### src/rtl/signed_serial_multiplier_p_if.sv
// Serial operand/result bundle for signed_serial_multiplier_p.
// Carries ovf only when SMUL_OVF_FLAG_EN is defined.
interface signed_serial_multiplier_p_if #(
    parameter int unsigned WIDTH = 12
);
    logic                 x_in;
    logic                 sx;
    logic                 fx;
    logic                 y_in;
    logic                 sy;
    logic                 fy;
    logic                 mul;
    logic                 busy;
    logic                 done;
    logic                 sz;
    logic                 z_out;
    logic                 fz;
    logic [2*WIDTH-1:0]   z_par;
`ifdef SMUL_OVF_FLAG_EN
    logic                 ovf;

    modport slave (
        input  x_in, sx, y_in, sy, mul, sz,
        output fx, fy, busy, done, z_out, fz, z_par, ovf
    );

    modport master (
        output x_in, sx, y_in, sy, mul, sz,
        input  fx, fy, busy, done, z_out, fz, z_par, ovf
    );
`else
    modport slave (
        input  x_in, sx, y_in, sy, mul, sz,
        output fx, fy, busy, done, z_out, fz, z_par
    );

    modport master (
        output x_in, sx, y_in, sy, mul, sz,
        input  fx, fy, busy, done, z_out, fz, z_par
    );
`endif
endinterface

### src/rtl/signed_serial_multiplier_p.sv
// Serial-in/serial-out signed multiplier using sign-magnitude shift-add.
// Optional overflow flag (product not representable in WIDTH bits) under SMUL_OVF_FLAG_EN.
module signed_serial_multiplier_p #(
    parameter int unsigned WIDTH = 12,
    parameter int unsigned CNT_W = $clog2(2 * WIDTH) + 1
) (
    input logic                         clk,
    input logic                         rst,
    signed_serial_multiplier_p_if.slave bus
);
    localparam int unsigned PW = 2 * WIDTH;

    typedef enum logic [2:0] {
        StIdle,
        StAbs,
        StMult,
        StSign,
        StOut
    } state_e;

    state_e           state_q;

    // Operand shift-in registers and their fill counters.
    logic [WIDTH-1:0] x_reg_q;
    logic [WIDTH-1:0] y_reg_q;
    logic [CNT_W-1:0] x_cnt_q;
    logic [CNT_W-1:0] y_cnt_q;
    logic             fx_q;
    logic             fy_q;

    // Operands captured at start so the input registers can refill.
    logic [WIDTH-1:0] x_op_q;
    logic [WIDTH-1:0] y_op_q;
    logic             sign_q;

    logic [WIDTH-1:0] mplier_q;
    logic [PW-1:0]    mcand_q;
    logic [PW-1:0]    acc_q;
    logic [CNT_W-1:0] cnt_q;

    logic [PW-1:0]    z_sh_q;
    logic [PW-1:0]    z_par_q;
    logic             busy_q;
    logic             done_q;
    logic             fz_q;

    logic [WIDTH-1:0] x_mag;
    logic [WIDTH-1:0] y_mag;
    logic [PW-1:0]    res;
    logic             accept;

`ifdef SMUL_OVF_FLAG_EN
    logic             ovf_q;
    logic             ovf_n;
    logic [WIDTH:0]   res_top;
`endif

    always_comb begin
        accept = (state_q == StIdle) && fx_q && fy_q && bus.mul;
        // Negating the most negative value wraps back to itself, which read
        // as unsigned is exactly its magnitude.
        x_mag  = x_op_q[WIDTH-1] ? -x_op_q : x_op_q;
        y_mag  = y_op_q[WIDTH-1] ? -y_op_q : y_op_q;
        res    = sign_q ? -acc_q : acc_q;
    end

`ifdef SMUL_OVF_FLAG_EN
    // Representable in WIDTH bits iff the top WIDTH+1 bits are all equal.
    always_comb begin
        res_top = res[PW-1:WIDTH-1];
        ovf_n   = !((&res_top) || !(|res_top));
    end
`endif

    always_ff @(posedge clk) begin
        if (rst) begin
            state_q  <= StIdle;
            x_reg_q  <= '0;
            y_reg_q  <= '0;
            x_cnt_q  <= '0;
            y_cnt_q  <= '0;
            fx_q     <= 1'b0;
            fy_q     <= 1'b0;
            x_op_q   <= '0;
            y_op_q   <= '0;
            sign_q   <= 1'b0;
            mplier_q <= '0;
            mcand_q  <= '0;
            acc_q    <= '0;
            cnt_q    <= '0;
            z_sh_q   <= '0;
            z_par_q  <= '0;
            busy_q   <= 1'b0;
            done_q   <= 1'b0;
            fz_q     <= 1'b0;
`ifdef SMUL_OVF_FLAG_EN
            ovf_q    <= 1'b0;
`endif
        end else begin
            fz_q <= 1'b0;

            if (accept) begin
                fx_q    <= 1'b0;
                x_cnt_q <= '0;
            end else if (!fx_q && bus.sx) begin
                x_reg_q <= {x_reg_q[WIDTH-2:0], bus.x_in};
                x_cnt_q <= x_cnt_q + CNT_W'(1);
                if (x_cnt_q == CNT_W'(WIDTH - 1)) begin
                    fx_q <= 1'b1;
                end
            end

            if (accept) begin
                fy_q    <= 1'b0;
                y_cnt_q <= '0;
            end else if (!fy_q && bus.sy) begin
                y_reg_q <= {y_reg_q[WIDTH-2:0], bus.y_in};
                y_cnt_q <= y_cnt_q + CNT_W'(1);
                if (y_cnt_q == CNT_W'(WIDTH - 1)) begin
                    fy_q <= 1'b1;
                end
            end

            case (state_q)
                StIdle: begin
                    if (accept) begin
                        x_op_q  <= x_reg_q;
                        y_op_q  <= y_reg_q;
                        sign_q  <= x_reg_q[WIDTH-1] ^ y_reg_q[WIDTH-1];
                        busy_q  <= 1'b1;
                        state_q <= StAbs;
                    end
                end

                StAbs: begin
                    mcand_q  <= {{WIDTH{1'b0}}, x_mag};
                    mplier_q <= y_mag;
                    acc_q    <= '0;
                    cnt_q    <= '0;
                    state_q  <= StMult;
                end

                StMult: begin
                    if (mplier_q[0]) begin
                        acc_q <= acc_q + mcand_q;
                    end
                    mcand_q  <= mcand_q << 1;
                    mplier_q <= mplier_q >> 1;
                    cnt_q    <= cnt_q + CNT_W'(1);
                    if (cnt_q == CNT_W'(WIDTH - 1)) begin
                        state_q <= StSign;
                    end
                end

                StSign: begin
                    z_sh_q  <= res;
                    z_par_q <= res;
`ifdef SMUL_OVF_FLAG_EN
                    ovf_q   <= ovf_n;
`endif
                    cnt_q   <= '0;
                    busy_q  <= 1'b0;
                    done_q  <= 1'b1;
                    state_q <= StOut;
                end

                StOut: begin
                    if (bus.sz) begin
                        z_sh_q <= z_sh_q << 1;
                        cnt_q  <= cnt_q + CNT_W'(1);
                        if (cnt_q == CNT_W'(PW - 1)) begin
                            fz_q    <= 1'b1;
                            done_q  <= 1'b0;
                            state_q <= StIdle;
                        end
                    end
                end

                default: begin
                    state_q <= StIdle;
                end
            endcase
        end
    end

    // z_sh_q is fully shifted out by the time OUT is left, so z_out is 0 elsewhere.
    assign bus.fx    = fx_q;
    assign bus.fy    = fy_q;
    assign bus.busy  = busy_q;
    assign bus.done  = done_q;
    assign bus.fz    = fz_q;
    assign bus.z_out = z_sh_q[PW-1];
    assign bus.z_par = z_par_q;
`ifdef SMUL_OVF_FLAG_EN
    assign bus.ovf   = ovf_q;
`endif

endmodule

### src/flat_wrapper.sv
// flat-port wrapper written by rule: the top's interface ports become plain ports
module signed_serial_multiplier_p_flat 
#(
    parameter int unsigned WIDTH = 12,
    parameter int unsigned CNT_W = $clog2(2 * WIDTH) + 1
)
  (clk, rst, bus_x_in, bus_sx, bus_y_in, bus_sy, bus_mul, bus_sz, bus_fx, bus_fy, bus_busy, bus_done, bus_z_out, bus_fz, bus_z_par);
  signed_serial_multiplier_p_if #(.WIDTH(WIDTH)) bus_i ();
  input logic clk;
  input logic rst;
  input wire logic [$bits(bus_i.x_in)-1:0] bus_x_in;
  input wire logic [$bits(bus_i.sx)-1:0] bus_sx;
  input wire logic [$bits(bus_i.y_in)-1:0] bus_y_in;
  input wire logic [$bits(bus_i.sy)-1:0] bus_sy;
  input wire logic [$bits(bus_i.mul)-1:0] bus_mul;
  input wire logic [$bits(bus_i.sz)-1:0] bus_sz;
  output wire logic [$bits(bus_i.fx)-1:0] bus_fx;
  output wire logic [$bits(bus_i.fy)-1:0] bus_fy;
  output wire logic [$bits(bus_i.busy)-1:0] bus_busy;
  output wire logic [$bits(bus_i.done)-1:0] bus_done;
  output wire logic [$bits(bus_i.z_out)-1:0] bus_z_out;
  output wire logic [$bits(bus_i.fz)-1:0] bus_fz;
  output wire logic [$bits(bus_i.z_par)-1:0] bus_z_par;
  assign bus_i.x_in = bus_x_in;
  assign bus_i.sx = bus_sx;
  assign bus_i.y_in = bus_y_in;
  assign bus_i.sy = bus_sy;
  assign bus_i.mul = bus_mul;
  assign bus_i.sz = bus_sz;
  assign bus_fx = bus_i.fx;
  assign bus_fy = bus_i.fy;
  assign bus_busy = bus_i.busy;
  assign bus_done = bus_i.done;
  assign bus_z_out = bus_i.z_out;
  assign bus_fz = bus_i.fz;
  assign bus_z_par = bus_i.z_par;
  signed_serial_multiplier_p #(.WIDTH(WIDTH), .CNT_W(CNT_W)) u_core (.clk(clk), .rst(rst), .bus(bus_i));
endmodule
### config.mk
export PLATFORM = ihp-sg13g2
export DESIGN_NAME = signed_serial_multiplier_p_flat
export DESIGN_NICKNAME = d
export VERILOG_FILES = /design/src/rtl/signed_serial_multiplier_p_if.sv /design/src/rtl/signed_serial_multiplier_p.sv /design/src/flat_wrapper.sv
export SDC_FILE = /design/constraint.sdc
export NUM_CORES = 1
export LEC_CHECK = 0
export ABC_AREA = 1
export BUFFER_PORTS_ARGS = -buffer_cell sg13g2_buf_2
export CAP_MARGIN = 10
export CELL_PAD_IN_SITES_DETAIL_PLACEMENT = 1
export CELL_PAD_IN_SITES_GLOBAL_PLACEMENT = 1
export CORE_ASPECT_RATIO = 1.4
export CORE_UTILIZATION = 33
export DETAILED_ROUTE_END_ITERATION = 6
export PLACE_DENSITY = 0.55
export SYNTH_ARGS = -nofsm -noshare
export SYNTH_HDL_FRONTEND = slang
export SYNTH_SLANG_ARGS = --single-unit
### constraint.sdc
create_clock -name clk -period 2.7 [get_ports clk]
set_clock_uncertainty 0.05 [all_clocks]
set_input_delay 0.27 -clock clk [delete_from_list [all_inputs] [get_ports clk]]
set_output_delay 0.27 -clock clk [all_outputs]
set_load 0.03 [all_outputs]
### ihp-sg13g2_excerpts/config.mk
# Some lines of ihp-sg13g2/config.mk
# A value set with ?= is a default, which the design's own settings replace.
export DONT_USE_CELLS += \
sg13g2_lgcp_1 \
sg13g2_sighold \
sg13g2_slgcp_1 \
sg13g2_dfrbp_2
export IO_PLACER_V ?= Metal2
export IO_PLACER_H ?= Metal3
export MIN_ROUTING_LAYER    ?= Metal2
export MAX_ROUTING_LAYER    ?= Metal5
### ihp-sg13g2_excerpts/tech.lef
# Some lines of ihp-sg13g2/lef/sg13g2_tech.lef
LAYER Metal2
  TYPE ROUTING ;
  DIRECTION VERTICAL ;
  PITCH 0.48 ;
  WIDTH 0.20 ;
END Metal2
LAYER Metal3
  TYPE ROUTING ;
  DIRECTION HORIZONTAL ;
  PITCH 0.42 ;
  WIDTH 0.20 ;
END Metal3
LAYER Metal4
  TYPE ROUTING ;
  DIRECTION VERTICAL ;
  PITCH 0.48 ;
  WIDTH 0.20 ;
END Metal4
LAYER Metal5
  TYPE ROUTING ;
  DIRECTION HORIZONTAL ;
  PITCH 0.42 ;
  WIDTH 0.20 ;
END Metal5
# Some lines of ihp-sg13g2/lef/sg13g2_stdcell.lef
SITE CoreSite
  CLASS CORE ;
  SIZE 0.48 BY 3.78 ;
END CoreSite
### ihp-sg13g2_excerpts/setRC.tcl
# Some lines of ihp-sg13g2/setRC.tcl
# kohm/um and pF/um, for estimates until the routed wires are extracted.
set_layer_rc -layer Metal2 -resistance 2.53519E-03 -capacitance 1.69121E-04
set_layer_rc -layer Metal3 -resistance 1.54329E-03 -capacitance 1.82832E-04
set_layer_rc -layer Metal4 -resistance 6.31424E-04 -capacitance 1.66454E-04
set_layer_rc -layer Metal5 -resistance 6.84051E-04 -capacitance 8.57431E-05
set_wire_rc -signal -resistance 2.07259E-03 -capacitance 1.73072E-04
set_wire_rc -clock -resistance 2.48603E-03 -capacitance 1.44812E-04
### ihp-sg13g2_excerpts/cells.lib
/* Parts of the Liberty data used for synthesis and timing (excerpt, values as in the source).
   Cells: for some kinds of gate, the type with the most instances after synthesis of run 1. Some
   cells of the worst setup path after synthesis of run 1 are included. Delay tables are given for
   some arcs of that path, cut to the rows and columns near its slews and loads. Where several
   tables fit an arc's edges, the slowest sets its delay; tables that set no delay on this path are
   left out. The other tables are samples, cut to their first index points. Other cells, attributes
   and tables are omitted. */
/* ihp-sg13g2/lib/sg13g2_stdcell_typ_1p20V_25C.lib */
library (sg13g2_stdcell_typ_1p20V_25C) {
  delay_model : table_lookup;
  capacitive_load_unit (1,pf);
  leakage_power_unit : "1pW";
  time_unit : "1ns";
  voltage_unit : "1V";
  nom_temperature : 25;
  nom_voltage : 1.2;
  operating_conditions (sg13g2_stdcell_typ_1p20V_25C) {
    process : 1;
    temperature : 25;
    voltage : 1.2;
  }
  power_lut_template (POWER_7x7ds1) {
    variable_1 : input_transition_time;
    variable_2 : total_output_net_capacitance;
  }
  lu_table_template (TIMING_DELAY_7x7ds1) {
    variable_1 : input_net_transition;
    variable_2 : total_output_net_capacitance;
  }
  power_lut_template (passive_POWER_7x1ds1) {
    variable_1 : input_transition_time;
  }
  cell (sg13g2_a21o_1) {
    area : 12.7008;
    pin (X) {
      direction : "output";
      function : "((A1*A2)+B1)";
      max_capacitance : 0.3;
      timing () {
        related_pin : "A1";
        timing_sense : positive_unate;
        timing_type : combinational;
        when : "!B1";
        cell_rise (TIMING_DELAY_7x7ds1) {
          index_1 ("0.0186, 0.0966");
          index_2 ("0.001, 0.0234");
          values ( \
            "0.0807687, 0.15146", \
            "0.116643, 0.187459" \
          );
        }
      }
    }
    pin (A1) {
      direction : "input";
      capacitance : 0.00271758;
      rise_capacitance : 0.00270998;
      fall_capacitance : 0.00272519;
    }
    pin (A2) {
      direction : "input";
      capacitance : 0.00280734;
      rise_capacitance : 0.00285139;
      fall_capacitance : 0.00276328;
    }
    pin (B1) {
      direction : "input";
      capacitance : 0.00263163;
      rise_capacitance : 0.00269596;
      fall_capacitance : 0.00256731;
    }
  }
  cell (sg13g2_a21oi_1) {
    area : 9.072;
    cell_leakage_power : 114.477;
    pin (Y) {
      direction : "output";
      function : "!((A1*A2)+B1)";
      max_capacitance : 0.3;
      internal_power () {
        related_pin : "B1";
        rise_power (POWER_7x7ds1) {
          index_1 ("0.0186, 0.0966, 0.174");
          index_2 ("0.001, 0.0234, 0.039");
          values ( \
            "0.00220478, 0.00264468, 0.0026041", \
            "0.00214634, 0.00240001, 0.00244723", \
            "0.00229774, 0.00232475, 0.00238325" \
          );
        }
      }
    }
    pin (A1) {
      direction : "input";
      capacitance : 0.00301392;
      rise_capacitance : 0.00298592;
      fall_capacitance : 0.00304192;
    }
    pin (A2) {
      direction : "input";
      capacitance : 0.00304949;
      rise_capacitance : 0.00309582;
      fall_capacitance : 0.00300316;
    }
    pin (B1) {
      direction : "input";
      capacitance : 0.00287829;
      rise_capacitance : 0.0029488;
      fall_capacitance : 0.00280779;
    }
  }
  cell (sg13g2_buf_16) {
    area : 45.36;
    pin (X) {
      direction : "output";
      function : "A";
      max_capacitance : 4.8;
      timing () {
        related_pin : "A";
        timing_sense : positive_unate;
        timing_type : combinational;
        cell_fall (TIMING_DELAY_7x7ds1) {
          index_1 ("0.0186, 0.0966");
          index_2 ("0.001, 0.3744");
          values ( \
            "0.0631229, 0.12956", \
            "0.100157, 0.167888" \
          );
        }
      }
    }
    pin (A) {
      direction : "input";
      capacitance : 0.0170499;
      rise_capacitance : 0.0173358;
      fall_capacitance : 0.016764;
    }
  }
  cell (sg13g2_dfrbpq_1) {
    area : 48.9888;
    cell_leakage_power : 510.516;
    pin (Q) {
      direction : "output";
      function : "IQ";
      max_capacitance : 0.3;
    }
    pin (CLK) {
      direction : "input";
      capacitance : 0.00276968;
      rise_capacitance : 0.00296935;
      fall_capacitance : 0.00253673;
      internal_power () {
        rise_power (passive_POWER_7x1ds1) {
          index_1 ("0.0186, 0.0966, 0.174");
          values ( \
            "0.0110468, 0.0106605, 0.0106869" \
          );
        }
      }
    }
    pin (D) {
      direction : "input";
      capacitance : 0.00141962;
      rise_capacitance : 0.00140953;
      fall_capacitance : 0.00142972;
    }
    pin (RESET_B) {
      direction : "input";
      capacitance : 0.00508666;
      rise_capacitance : 0.00509659;
      fall_capacitance : 0.00507838;
    }
    ff (IQ,IQN) {
      clear : "RESET_B'";
      clocked_on : "CLK";
      next_state : "D";
    }
  }
  cell (sg13g2_inv_1) {
    area : 5.4432;
    cell_leakage_power : 63.0032;
    pin (Y) {
      direction : "output";
      function : "!(A)";
      max_capacitance : 0.3;
    }
    pin (A) {
      direction : "input";
      capacitance : 0.00286745;
      rise_capacitance : 0.0029192;
      fall_capacitance : 0.00281571;
    }
  }
  cell (sg13g2_inv_2) {
    area : 7.2576;
    pin (Y) {
      direction : "output";
      function : "!(A)";
      max_capacitance : 0.6;
      timing () {
        related_pin : "A";
        timing_sense : negative_unate;
        timing_type : combinational;
        cell_rise (TIMING_DELAY_7x7ds1) {
          index_1 ("0.0186, 0.0966, 0.174");
          index_2 ("0.001, 0.0468");
          values ( \
            "0.0178818, 0.0843021", \
            "0.0336635, 0.126716", \
            "0.0413265, 0.160105" \
          );
        }
      }
    }
    pin (A) {
      direction : "input";
      capacitance : 0.00567488;
      rise_capacitance : 0.0057764;
      fall_capacitance : 0.00557335;
    }
  }
  cell (sg13g2_nand2_1) {
    area : 7.2576;
    cell_leakage_power : 81.2456;
    pin (Y) {
      direction : "output";
      function : "!(A*B)";
      max_capacitance : 0.3;
    }
    pin (A) {
      direction : "input";
      capacitance : 0.00288593;
      rise_capacitance : 0.00292764;
      fall_capacitance : 0.00284422;
    }
    pin (B) {
      direction : "input";
      capacitance : 0.00297812;
      rise_capacitance : 0.00309603;
      fall_capacitance : 0.0028602;
    }
  }
  cell (sg13g2_nand4_1) {
    area : 10.8864;
    pin (Y) {
      direction : "output";
      function : "!(A*B*C*D)";
      max_capacitance : 0.3;
      timing () {
        related_pin : "D";
        timing_sense : negative_unate;
        timing_type : combinational;
        cell_fall (TIMING_DELAY_7x7ds1) {
          index_1 ("0.0186, 0.0966, 0.174");
          index_2 ("0.001, 0.0234");
          values ( \
            "0.0829563, 0.26089", \
            "0.108794, 0.289985", \
            "0.1265, 0.313436" \
          );
        }
      }
    }
    pin (A) {
      direction : "input";
      capacitance : 0.00287103;
      rise_capacitance : 0.00290247;
      fall_capacitance : 0.00283958;
    }
    pin (B) {
      direction : "input";
      capacitance : 0.00301034;
      rise_capacitance : 0.00310698;
      fall_capacitance : 0.00291369;
    }
    pin (C) {
      direction : "input";
      capacitance : 0.00302907;
      rise_capacitance : 0.00313842;
      fall_capacitance : 0.00291972;
    }
    pin (D) {
      direction : "input";
      capacitance : 0.00299934;
      rise_capacitance : 0.00312127;
      fall_capacitance : 0.00287742;
    }
  }
  cell (sg13g2_nor3_2) {
    area : 16.3296;
    pin (Y) {
      direction : "output";
      function : "!(A+B+C)";
      max_capacitance : 0.6;
      timing () {
        related_pin : "C";
        timing_sense : negative_unate;
        timing_type : combinational;
        cell_rise (TIMING_DELAY_7x7ds1) {
          index_1 ("0.0186, 0.0966");
          index_2 ("0.001, 0.0468");
          values ( \
            "0.0462979, 0.253526", \
            "0.0695274, 0.282839" \
          );
        }
      }
    }
    pin (A) {
      direction : "input";
      capacitance : 0.00575969;
      rise_capacitance : 0.00569391;
      fall_capacitance : 0.00582547;
    }
    pin (B) {
      direction : "input";
      capacitance : 0.0057518;
      rise_capacitance : 0.00575015;
      fall_capacitance : 0.00575344;
    }
    pin (C) {
      direction : "input";
      capacitance : 0.00557185;
      rise_capacitance : 0.00574315;
      fall_capacitance : 0.00540054;
    }
  }
  cell (sg13g2_o21ai_1) {
    area : 9.072;
    cell_leakage_power : 126.64;
    pin (Y) {
      direction : "output";
      function : "!((A1+A2)*B1)";
      max_capacitance : 0.3;
      timing () {
        related_pin : "A2";
        timing_sense : negative_unate;
        timing_type : combinational;
        cell_rise (TIMING_DELAY_7x7ds1) {
          index_1 ("0.0186, 0.0966");
          index_2 ("0.001, 0.0234, 0.039");
          values ( \
            "0.0584838, 0.216364, 0.323736", \
            "0.0878974, 0.251992, 0.359716" \
          );
        }
      }
    }
    pin (A1) {
      direction : "input";
      capacitance : 0.00337155;
      rise_capacitance : 0.00346418;
      fall_capacitance : 0.00327892;
    }
    pin (A2) {
      direction : "input";
      capacitance : 0.0033406;
      rise_capacitance : 0.00352754;
      fall_capacitance : 0.00315366;
    }
    pin (B1) {
      direction : "input";
      capacitance : 0.00320963;
      rise_capacitance : 0.00329962;
      fall_capacitance : 0.00311964;
    }
  }
  cell (sg13g2_or2_2) {
    area : 10.8864;
    pin (X) {
      direction : "output";
      function : "(A+B)";
      max_capacitance : 0.6;
      timing () {
        related_pin : "B";
        timing_sense : positive_unate;
        timing_type : combinational;
        cell_fall (TIMING_DELAY_7x7ds1) {
          index_1 ("0.0186, 0.0966");
          index_2 ("0.001, 0.0468, 0.078");
          values ( \
            "0.114227, 0.192783, 0.230313", \
            "0.148559, 0.22736, 0.2652" \
          );
        }
      }
    }
    pin (A) {
      direction : "input";
      capacitance : 0.00245609;
      rise_capacitance : 0.00244437;
      fall_capacitance : 0.00246782;
    }
    pin (B) {
      direction : "input";
      capacitance : 0.00228363;
      rise_capacitance : 0.00233603;
      fall_capacitance : 0.00223122;
    }
  }
}
Use of the excerpt's cells after synthesis of run 1
{"cell": "dfrbpq_1", "count": 183, "area_um2": 8965.0}
{"cell": "a21oi_1", "count": 177, "area_um2": 1605.7}
{"cell": "nand2_1", "count": 156, "area_um2": 1132.2}
{"cell": "inv_1", "count": 132, "area_um2": 718.5}
{"cell": "o21ai_1", "count": 128, "area_um2": 1161.2}
{"cell": "a21o_1", "count": 28, "area_um2": 355.6}
{"cell": "nand4_1", "count": 7, "area_um2": 76.2}
{"cell": "inv_2", "count": 4, "area_um2": 29.0}
{"cell": "or2_2", "count": 2, "area_um2": 21.8}
{"cell": "buf_16", "count": 1, "area_um2": 45.4}
{"cell": "nor3_2", "count": 1, "area_um2": 16.3}
{"cell": "other types (24)", "count": 351, "area_um2": 3462.4}
{"cell": "all cells", "count": 1170, "area_um2": 17589.3}

Worst setup path after synthesis of run 1, arc by arc
No wires, ideal clock.
{"block": "synth_path_start", "path_type": "register -> register", "launch_clk_at_ns": 0.0000}
{"cell": "dfrbpq_1", "arc": "CLK->Q", "edge_in_out": "rise->fall", "input_transition_ns": 0.0000, "fanout": 1, "load_cap_pF": 0.0168, "arc_delay_ns": 0.1839, "t_out_ns": 0.1839}
{"cell": "buf_16", "arc": "A->X", "edge_in_out": "fall->fall", "input_transition_ns": 0.0597, "fanout": 5, "load_cap_pF": 0.0384, "arc_delay_ns": 0.0894, "t_out_ns": 0.2732}
{"cell": "inv_8", "arc": "A->Y", "edge_in_out": "fall->rise", "input_transition_ns": 0.0245, "fanout": 1, "load_cap_pF": 0.0031, "arc_delay_ns": 0.0182, "t_out_ns": 0.2914}
{"cell": "nand4_1", "arc": "D->Y", "edge_in_out": "rise->fall", "input_transition_ns": 0.0108, "fanout": 2, "load_cap_pF": 0.0051, "arc_delay_ns": 0.1127, "t_out_ns": 0.4041}
{"cell": "or2_2", "arc": "B->X", "edge_in_out": "fall->fall", "input_transition_ns": 0.0960, "fanout": 3, "load_cap_pF": 0.0114, "arc_delay_ns": 0.1662, "t_out_ns": 0.5702}
{"cell": "nor3_2", "arc": "C->Y", "edge_in_out": "fall->rise", "input_transition_ns": 0.0462, "fanout": 2, "load_cap_pF": 0.0059, "arc_delay_ns": 0.0770, "t_out_ns": 0.6472}
{"cell": "nand3_1", "arc": "A->Y", "edge_in_out": "rise->fall", "input_transition_ns": 0.0778, "fanout": 2, "load_cap_pF": 0.0083, "arc_delay_ns": 0.1105, "t_out_ns": 0.7577}
{"cell": "nor2_2", "arc": "B->Y", "edge_in_out": "fall->rise", "input_transition_ns": 0.0997, "fanout": 2, "load_cap_pF": 0.0087, "arc_delay_ns": 0.0802, "t_out_ns": 0.8380}
{"cell": "nand2_2", "arc": "A->Y", "edge_in_out": "rise->fall", "input_transition_ns": 0.0670, "fanout": 2, "load_cap_pF": 0.0083, "arc_delay_ns": 0.0588, "t_out_ns": 0.8968}
{"cell": "nor2_2", "arc": "B->Y", "edge_in_out": "fall->rise", "input_transition_ns": 0.0454, "fanout": 2, "load_cap_pF": 0.0087, "arc_delay_ns": 0.0631, "t_out_ns": 0.9598}
{"cell": "nand2_2", "arc": "A->Y", "edge_in_out": "rise->fall", "input_transition_ns": 0.0579, "fanout": 2, "load_cap_pF": 0.0083, "arc_delay_ns": 0.0560, "t_out_ns": 1.0158}
{"cell": "nor2_2", "arc": "B->Y", "edge_in_out": "fall->rise", "input_transition_ns": 0.0438, "fanout": 1, "load_cap_pF": 0.0058, "arc_delay_ns": 0.0532, "t_out_ns": 1.0690}
{"cell": "inv_2", "arc": "A->Y", "edge_in_out": "rise->fall", "input_transition_ns": 0.0463, "fanout": 2, "load_cap_pF": 0.0083, "arc_delay_ns": 0.0336, "t_out_ns": 1.1026}
{"cell": "nor2_2", "arc": "B->Y", "edge_in_out": "fall->rise", "input_transition_ns": 0.0236, "fanout": 2, "load_cap_pF": 0.0088, "arc_delay_ns": 0.0563, "t_out_ns": 1.1589}
{"cell": "a21oi_2", "arc": "A1->Y", "edge_in_out": "rise->fall", "input_transition_ns": 0.0579, "fanout": 2, "load_cap_pF": 0.0072, "arc_delay_ns": 0.0643, "t_out_ns": 1.2232}
{"cell": "nand2b_2", "arc": "A_N->Y", "edge_in_out": "fall->fall", "input_transition_ns": 0.0474, "fanout": 2, "load_cap_pF": 0.0106, "arc_delay_ns": 0.1200, "t_out_ns": 1.3432}
{"cell": "a21oi_2", "arc": "B1->Y", "edge_in_out": "fall->rise", "input_transition_ns": 0.0478, "fanout": 2, "load_cap_pF": 0.0108, "arc_delay_ns": 0.0799, "t_out_ns": 1.4232}
{"cell": "nand2_2", "arc": "A->Y", "edge_in_out": "rise->fall", "input_transition_ns": 0.0744, "fanout": 2, "load_cap_pF": 0.0086, "arc_delay_ns": 0.0620, "t_out_ns": 1.4851}
{"cell": "o21ai_1", "arc": "A2->Y", "edge_in_out": "fall->rise", "input_transition_ns": 0.0476, "fanout": 2, "load_cap_pF": 0.0109, "arc_delay_ns": 0.1400, "t_out_ns": 1.6251}
{"cell": "a21oi_2", "arc": "A1->Y", "edge_in_out": "rise->fall", "input_transition_ns": 0.1444, "fanout": 1, "load_cap_pF": 0.0050, "arc_delay_ns": 0.0852, "t_out_ns": 1.7103}
{"cell": "xor2_1", "arc": "B->X", "edge_in_out": "fall->fall", "input_transition_ns": 0.0560, "fanout": 1, "load_cap_pF": 0.0056, "arc_delay_ns": 0.1085, "t_out_ns": 1.8188}
{"cell": "inv_2", "arc": "A->Y", "edge_in_out": "fall->rise", "input_transition_ns": 0.0590, "fanout": 2, "load_cap_pF": 0.0057, "arc_delay_ns": 0.0343, "t_out_ns": 1.8531}
{"cell": "a21o_1", "arc": "A1->X", "edge_in_out": "rise->rise", "input_transition_ns": 0.0268, "fanout": 1, "load_cap_pF": 0.0058, "arc_delay_ns": 0.0996, "t_out_ns": 1.9527}
{"cell": "a21oi_2", "arc": "A1->Y", "edge_in_out": "rise->fall", "input_transition_ns": 0.0391, "fanout": 1, "load_cap_pF": 0.0014, "arc_delay_ns": 0.0443, "t_out_ns": 1.9970}
{"block": "synth_path_end", "arrival_time_ns": 1.9970, "required_time_ns": 2.5231, "path_slack_ns": 0.5261}

==> results of run 1 <==
==> final cells by class <==
class                   count  area, um^2
fillers                  3785       31400
flip-flops and latches    183        8960
multi-input cells         783        7240
tie cells                 183        1330
repair buffers            122         954
inverters                 138         777
clock buffers              49        1500
clock inverters             9        49.0
==> power groups by stage <==
stage,sequential [W],combinational (W),clock [W]
after global routing,0.00373,0.000262,0.00286
after floorplan,0.00377,0.000151,0
after global placement,0.00377,0.000223,0
after CTS,0.00373,0.000225,0.00273
final,0.00373,0.000224,0.00267
after detailed placement,0.00377,0.000225,0
==> layer usage <==
metal / up-vias / track usage (%)
Metal2: 3558 / 19.0
Metal3: 53 / 8.84
Metal5: - / 0
Metal1: 4424 / -
Metal4: 0 / 0
==> flip-flops by register name, summed over array words and instances, names as in the netlist <==
name,count
u_core.y_op_q,12
u_core.x_op_q,12
u_core.cnt_q,6
u_core.state_q,3
u_core.bus.z_par,24
u_core.x_cnt_q,6
u_core.y_reg_q,12
u_core.mplier_q,12
u_core.sign_q,1
u_core.x_reg_q,12
u_core.bus.done,1
u_core.bus.busy,1
u_core.y_cnt_q,6
u_core.bus.fy,1
u_core.bus.fz,1
u_core.bus.fx,1
u_core.acc_q,24
u_core.mcand_q,24
u_core.z_sh_q,24
==> how the worst max path moves through the flow <==
| stage | end | slack, ns |
|---|---|---|
| floorplan | u_core.z_sh_q[21]$_SDFFE_PP0P_ | 0.53 |
| global placement | u_core.z_sh_q[21]$_SDFFE_PP0P_ | 0.32 |
| detailed placement | u_core.z_sh_q[21]$_SDFFE_PP0P_ | 0.28 |
| CTS | u_core.z_sh_q[21]$_SDFFE_PP0P_ | 0.27 |
| global route | u_core.z_sh_q[21]$_SDFFE_PP0P_ | 0.05 |
| finish | u_core.z_sh_q[21]$_SDFFE_PP0P_ | 0.27 |
==> synthesized netlist by cell type (25+ instances only) <==
library cell     number
sg13g2_nand2_1      156
sg13g2_nand2_2       30
sg13g2_a21oi_1      177
sg13g2_buf_1         54
sg13g2_inv_1        132
sg13g2_a21o_1        28
sg13g2_xnor2_1       30
sg13g2_dfrbpq_1     183
sg13g2_nand3_1       25
sg13g2_nor2_1        85
sg13g2_o21ai_1      128
sg13g2_a22oi_1       35
==> critical path, cell delays in order (launching register included) <==
cell	delay (ns)
sg13g2_dfrbpq_1	0.26
sg13g2_inv_8	0.04
sg13g2_nand4_1	0.13
sg13g2_or2_2	0.18
sg13g2_nor3_2	0.09
sg13g2_nand3_1	0.13
sg13g2_nor2_2	0.09
sg13g2_nand2_2	0.06
sg13g2_nor2_2	0.07
sg13g2_nand2_2	0.06
sg13g2_nor2_2	0.06
sg13g2_inv_2	0.04
sg13g2_nor2_2	0.06
sg13g2_a21oi_2	0.07
sg13g2_nand2b_2	0.13
sg13g2_a21oi_2	0.09
sg13g2_nand2_2	0.10
sg13g2_o21ai_1	0.18
sg13g2_a21oi_2	0.10
sg13g2_xor2_1	0.11
sg13g2_inv_2	0.05
sg13g2_a21o_1	0.11
sg13g2_a21oi_2	0.05
==> logic make-up after synthesis <==
logic type / after synthesis
other cells: 1
buf+inv: 203
compound gates: 380
flops: 183
xor+xnor: 38
simple gates: 365
==> per-stage QoR <==
step                worst slack, ns  hold slack [ns]
floorplan                     0.526            0.212
global placement              0.319            0.231
detailed placement            0.276            0.232
CTS                           0.275           0.0240
global route                 0.0496           0.0225
finish                        0.275           0.0549
==> impl_summary.md, run 1 <==
Detailed routing
The highest metal layer with signal wires is Metal4. The total number of vias is between 8000 and 9000. The pre-antenna-repair detailed-routing pass consisted of 4 iterations. The average via count per standard cell is 5.48. The starting DRC count in detailed routing is 257.

Dividing the detail-routed wire length by the instance count gives 23.8 um. After detailed routing, the number of remaining DRC violations is 0. Detailed routing placed a total of about 12 mm of wire on Metal3. In the detailed route, the total length drawn on Metal4 is about 330 um. After detailed routing, the wire length on Metal2 is roughly 22 mm. The detail route stage leaves a number of antenna-violating nets equal to 0. The routed wire length is 34.9 mm.

Floorplanning
The die covers 70900 um^2. The die is between 300 and 400 um tall. The area inside the core boundary is around 52000 um^2.

The initial utilization of the core area, before any placement, comes to 33.7%. The standard-cell row count is 71. From left edge to right edge, the die measures approximately 230 um. During tapcell insertion the tool placed 0 well taps.

The boundary pin count is 38.

Power and ir drop
The fraction of power spent switching nets is 16.4%. The share of power burned in combinational logic is ~3.4%. The power density relative to cell area is approximately 320 nW/um^2. The share of total power dissipated in the clock network is approximately two fifths.

The analysis attributes to cell leakage a power of about 1900 nW. The power spent charging and discharging nets is between 0.001 and 0.0015 W. The internal power consumption is roughly 0.0055 W. Sequential cells burn ~56% of the power. The peak supply drop is approximately 9500 uV. The overall power after layout is approximately 0.0066 W.

Outcome
The flow ran to the end, but the final reports show violations. The checks that failed: fanout limit.

Logic synthesis
The cell count after synthesis came out at 1170. The sequential-to-total area share from yosys stat is 51.0%. The distinct cell type count of the synthesized netlist is 35.

Of the total synthesized cell area, the portion taken by AND, OR, NAND and NOR gates is between 10% and 20%. The largest family of logic cells by synthesized area is compound AO/OA/AOI/OAI gates. The library cell with the largest summed area after synthesis is sg13g2_dfrbpq_1. The fraction of synthesized cell area in xor and xnor cells is ~3.1%. The fraction of the mapped netlist area in compound gates is between 20% and 30%.

The top cell type by area accounts for between 50 and 60% of the synthesized area. For this run, the leading register cell type out of synthesis is sg13g2_dfrbpq_1. Yosys attributes the largest share of cell area to sg13g2_dfrbpq_1, sg13g2_a21oi_1, sg13g2_o21ai_1. After synthesis the netlist holds a flip-flop and latch count of around 180. For this run, the number of Yosys warnings is 1.

After synthesis, the share of cell area in mux cells is 0%. The cell area after technology mapping is 17600 um^2. In this run the mean area of a mapped cell was 15.0 um^2.

Global routing
The number of antenna violations at the first check in global routing is 0. The overflow left after global routing is 0. The via count of the first global-routing pass is around 8600. The maximum number of pins on one net before global-route repair is 17. The global-route wire length before repair is 55.6 mm. The total global-route track usage is under 10%.

STA
The worst path needs roughly 2.4 ns of the cycle, external delays included. Setup repair after global routing left no endpoint under its margin. The number of max-fanout violations in the final report is 1. Setup violations remaining at the end of the flow were counted as 0. The number of failing hold endpoints at the final stage is 0. The post-route clock period utilization is between 80% and 90%.

The timing-limited maximum frequency is roughly 0.41 GHz. Measured against its own limit, the worst slew margin works out to between 80% and 90%. The final-report max-slew violation count is 0. At the pin with the least slew margin, the transition time is between 0.4 and 0.5 ns. The accumulated negative setup slack is 0 ns.

Cells and area
The number of antenna diodes in the final layout is 0. The utilization of the core after routing is 39.9%. Relative to the synthesized area, the layout overhead comes to 18.3%.

The share of layout cells above drive strength 1 is about a tenth. The layout net count is approximately 1500. Leaving out fill and tap cells, the most frequent cells in the layout are sg13g2_dfrbpq_1, sg13g2_tiehi, sg13g2_a21oi_1, sg13g2_nand2_1, sg13g2_inv_1.

The number of standard cells in the final layout excluding fillers is 1467. The area of all placed cells without fillers is 20800 um^2.

Clocking
The hold buffer count at cts is 0. The TritonCTS sink count is 183. The post-CTS setup-driven buffer insertion count is 0. Clock-pin slew was measured on the worst setup and hold paths at about 0.03 ns. After clock tree synthesis, the repair step resized 0 gates. Clock latency on the worst-skew pair, taken at its later pin, is ~0.38 ns. The CTS buffer count is between 40 and 50.

The H-tree level count is 5. The TritonCTS clock tree is built. Counting along the longest clock path gives a buffer depth of 3. The root buffer cell chosen for the clock tree is sg13g2_buf_8.

Worst setup path
In this run the critical register-to-register path is launched from u_core.acc_q[3]$_SDFFE_PP0P_. The worst register-to-register path ends at u_core.z_sh_q[21]$_SDFFE_PP0P_. Of all nets on the critical path, the largest fanout is 5. STA classifies the critical path endpoint as a flop. The worst endpoint required time is just under 3 ns. The worst setup slack for register-to-register paths is ~0.27 ns. STA classifies the critical path startpoint as a flop. The data arrival time of the worst path is 2.63 ns. The worst register-to-register path has a depth of 22.

Tracing the worst setup path back leads to its startpoint at u_core.acc_q[3]$_SDFFE_PP0P_. The critical path is of the reg2reg type.

Hold path
The endpoint of the worst hold-timing path is u_core.x_reg_q[0]$_SDFFE_PP0P_. In this run the most critical hold path is launched from bus_x_in. The min-delay analysis places its worst path in the category in2reg. The cell depth of the worst hold path is 3.

Place
At the end of routability-driven placement, the weighted congestion stood at roughly 0.46. The number of buffers inserted by port buffering is 37. The wire-length estimate of the detail-placed layout is 27.4 mm. Counting tap cells, the placed design contains a total of around 1400 instances. The standard cell area after detailed placement is approximately 19000 um^2.

Flow run
The number of max-cap violations is 0.
Power figures use the tool's default switching activity.
==> run 2, diff against run 1 <==
--- a/config.mk
+++ b/config.mk
@@ -6,14 +6,14 @@
 export NUM_CORES = 1
 export LEC_CHECK = 0
 export ABC_AREA = 1
-export BUFFER_PORTS_ARGS = -buffer_cell sg13g2_buf_2
 export CAP_MARGIN = 10
 export CELL_PAD_IN_SITES_DETAIL_PLACEMENT = 1
 export CELL_PAD_IN_SITES_GLOBAL_PLACEMENT = 1
 export CORE_ASPECT_RATIO = 1.4
 export CORE_UTILIZATION = 33
 export DETAILED_ROUTE_END_ITERATION = 6
-export PLACE_DENSITY = 0.55
+export DONT_BUFFER_PORTS = 1
+export PLACE_DENSITY = 0.54
 export SYNTH_ARGS = -nofsm -noshare
 export SYNTH_HDL_FRONTEND = slang
 export SYNTH_SLANG_ARGS = --single-unit
==> run 2 against run 1 <==
Against the previous run: the flow still finishes with violations (fanout limit); die area unchanged; sequential share of layout area is 0.60 points higher; total power about the same; utilization decreased by 0.55 points; count of clock-buffer cells in the layout is the same; sequential cell count unchanged; clock power is essentially flat; combinational power shrank 2%.
==> impl_summary.md, run 2 (synthesis results as in run 1) <==
Outcome
The run finished, with violations left. The checks that failed: fanout limit.

STA
The pin slew with the least headroom to its limit is 0.344 ns (-0.0630 ns). The final-report max-slew violation count is 0 (unchanged). The number of failing hold endpoints at the final stage came to 0 (unchanged). The post-route clock period utilization is 90.1% (+0.26 points).

The timing-limited maximum frequency is 0.411 GHz (-0.28%). The tightest slew margin relative to the limit is 86.3% (+2.5 points). The worst hold slack is 0.0485 ns (-0.00640 ns). Setup repair after global routing left no endpoint under its margin. The post-route minimum period came to 2.43 ns (+0.00689 ns).

The accumulated negative setup slack is 0 ns (unchanged). The number of max-fanout violations in the final report is 1 (unchanged). The setup-violating endpoint count in the final report is 0 (unchanged).

Clocking
The H-tree level count is 5 (unchanged). The hold buffer count at cts is 4 (+4). The root cell of the clock tree is sg13g2_buf_8.

The CTS buffer count is 49 (unchanged). The TritonCTS sink count is 183 (unchanged). TritonCTS built the clock tree.

The post-CTS setup-driven buffer insertion count is 0 (unchanged). The number of gates given a new drive strength after cts is 0 (unchanged). The deepest clock path buffer count came to 3 (unchanged).

The clock-pin slew on the worst setup and hold paths came to 0.03 ns (about the same). The clock latency on the worst-skew pair was 0.38 ns (about the same).

Cells and area
The area of the multi-input gates is 7240 um^2 (unchanged). The number of fillers in the final layout came to 3780 (-0.13%). The layout net count is 1433 (-2.4%). The number of standard cells in the final layout excluding fillers came to 1432 (-2.4%).

The number of antenna diodes is 0 (unchanged). The area of all placed cells without fillers is 20500 um^2 (-1.4%). The register area is 8960 um^2 (unchanged).

The area overhead of the layout relative to synthesis is 16.7%. The utilization of the core after routing is 39.3% (-0.55 points). The share of layout cells above drive strength 1 came to 7.33% (-2.3 points). The top cell types in the final layout, fill and taps aside, are sg13g2_dfrbpq_1, sg13g2_tiehi, sg13g2_a21oi_1, sg13g2_nand2_1, sg13g2_inv_1.

Global routing
The number of antenna violations at the first check in global routing is 0 (unchanged). The total global-route track usage is 6.72% (+0.0082 points). The overflow left after global routing is 0 (unchanged). The maximum number of pins on one net before global-route repair came to 72 (+55).

The via count of the first global-routing pass is 8318 (-2.9%). The global-route wire length before repair is 55.3 mm (-0.62%).

Place
The number of buffers inserted by port buffering is 0 (-100%). The half-perimeter wire length of the detailed placement result is 26.5 mm (-3.1%). The number of instances in the placed design is 1355 (-3.8%). The final weighted congestion in routability-driven placement came to 0.456 (-0.20%). The standard cell area after detailed placement is 18800 um^2 (-2.4%).

Detailed routing
The routed wirelength normalized by instance count is 25.0 um (+5.0%). The total number of vias came to 7903 (-1.6%). The average via count per standard cell is 5.52 (+0.76%). The antenna violation net count after detailed routing is 0 (unchanged). The number of remaining DRC errors is 0 (unchanged).

The starting DRC count in detailed routing is 308 (+20%). The first-pass iteration count of the detailed router is 6 (+2). The routed wire length is 35.7 mm (+2.4%).

Hold path
The worst hold path belongs to the class in2reg. The cell depth of the worst hold path was 3 (unchanged).

Worst setup path
The type of destination of the critical path is a flop. The highest fanout seen on the critical path is 5 (unchanged). The data arrival time of the worst path is 2.64 ns (about the same). The worst setup path is of the reg2reg kind. The path depth of the worst reg2reg path was 22 (unchanged).

The worst endpoint required time is 2.91 ns (about the same). STA classifies the critical path startpoint as a flop.

Floorplanning
The starting utilization of the core area was 33.7% (unchanged). The boundary pin count is 38 (unchanged). The full die area is 70900 um^2 (unchanged). The standard-cell row count is 71 (unchanged). The area inside the core boundary is 52200 um^2 (unchanged). The number of tap cells added at floorplan is 0 (unchanged).

The floorplan die height is 308 um (unchanged). The chip width is 230 um (unchanged).

Power and ir drop
The peak supply drop was 5690 uV (-40%). The total leakage power was 1930 nW (+1.1%). The power density relative to cell area is 323 nW/um^2 (+1.3%).

Flow run
The number of max-cap violations is 0 (unchanged).
-- run 2: layout make-up --
cell class	count	area share [%]
flip-flops and latches	183	43.7
multi-input cells	783	35.2
clock buffers	49	7.33
tie cells	183	6.47
inverters	138	3.78
repair buffers	87	3.26
clock inverters	9	0.239
-- run 2: worst max-delay path, stage by stage (launching register included) --
cell and delay, ns:
sg13g2_dfrbpq_1 0.21, sg13g2_inv_1 0.07, sg13g2_nand4_1 0.14, sg13g2_or2_2 0.18, sg13g2_nor3_2 0.09, sg13g2_nand3_1 0.13, sg13g2_nor2_2 0.09, sg13g2_nand2_2 0.07
sg13g2_nor2_2 0.08, sg13g2_nand2_2 0.07, sg13g2_nor2_2 0.06, sg13g2_inv_2 0.04, sg13g2_nor2_2 0.06, sg13g2_a21oi_2 0.07, sg13g2_nand2b_2 0.13, sg13g2_a21oi_2 0.09
sg13g2_nand2_2 0.09, sg13g2_o21ai_1 0.18, sg13g2_a21oi_2 0.09, sg13g2_xor2_1 0.10, sg13g2_inv_2 0.05, sg13g2_a21o_1 0.11, sg13g2_a21oi_2 0.05
-- run 2: final timing paths --
kind                                      from                        endpoint  slack (ns)
setup / recovery  u_core.acc_q[2]$_SDFFE_PP0P_  u_core.z_sh_q[21]$_SDFFE_PP0P_        0.27
hold / removal                          bus_sz        u_core.bus.fz$_SDFF_PP0_        0.05
setup reg to reg  u_core.acc_q[2]$_SDFFE_PP0P_  u_core.z_sh_q[21]$_SDFFE_PP0P_        0.27
hold reg to reg   u_core.cnt_q[4]$_SDFFE_PP0P_    u_core.cnt_q[4]$_SDFFE_PP0P_        0.24
-- run 2: through the flow --
| step | power, W | setup WS (ns) |
|---|---|---|
| after detailed placement | 0.00397 | 0.242 |
| after global placement | 0.00397 | 0.289 |
| after floorplan | 0.00392 | 0.526 |
| after CTS | 0.00669 | 0.208 |
| after global routing | 0.00685 | 0.0624 |
| final | 0.00662 | 0.268 |
-- run 2: report_power, final --
group / switching (W) / internal [W] / total, W
logic: 0.000169 / 0.0000508 / 0.000220
clock network: 0.000895 / 0.00177 / 0.00267
registers: 0.0000182 / 0.00372 / 0.00374
total: 0.00108 / 0.00554 / 0.00662
-- run 2: per-layer routing --
metal | routed length (um) | GRT usage (%) | part of all wire (%)
Metal5 | 0 | 0 | 0
Metal3 | 13000 | 8.95 | 36
Metal2 | 22300 | 18.8 | 62
Metal4 | 470 | 0.0787 | 1.3
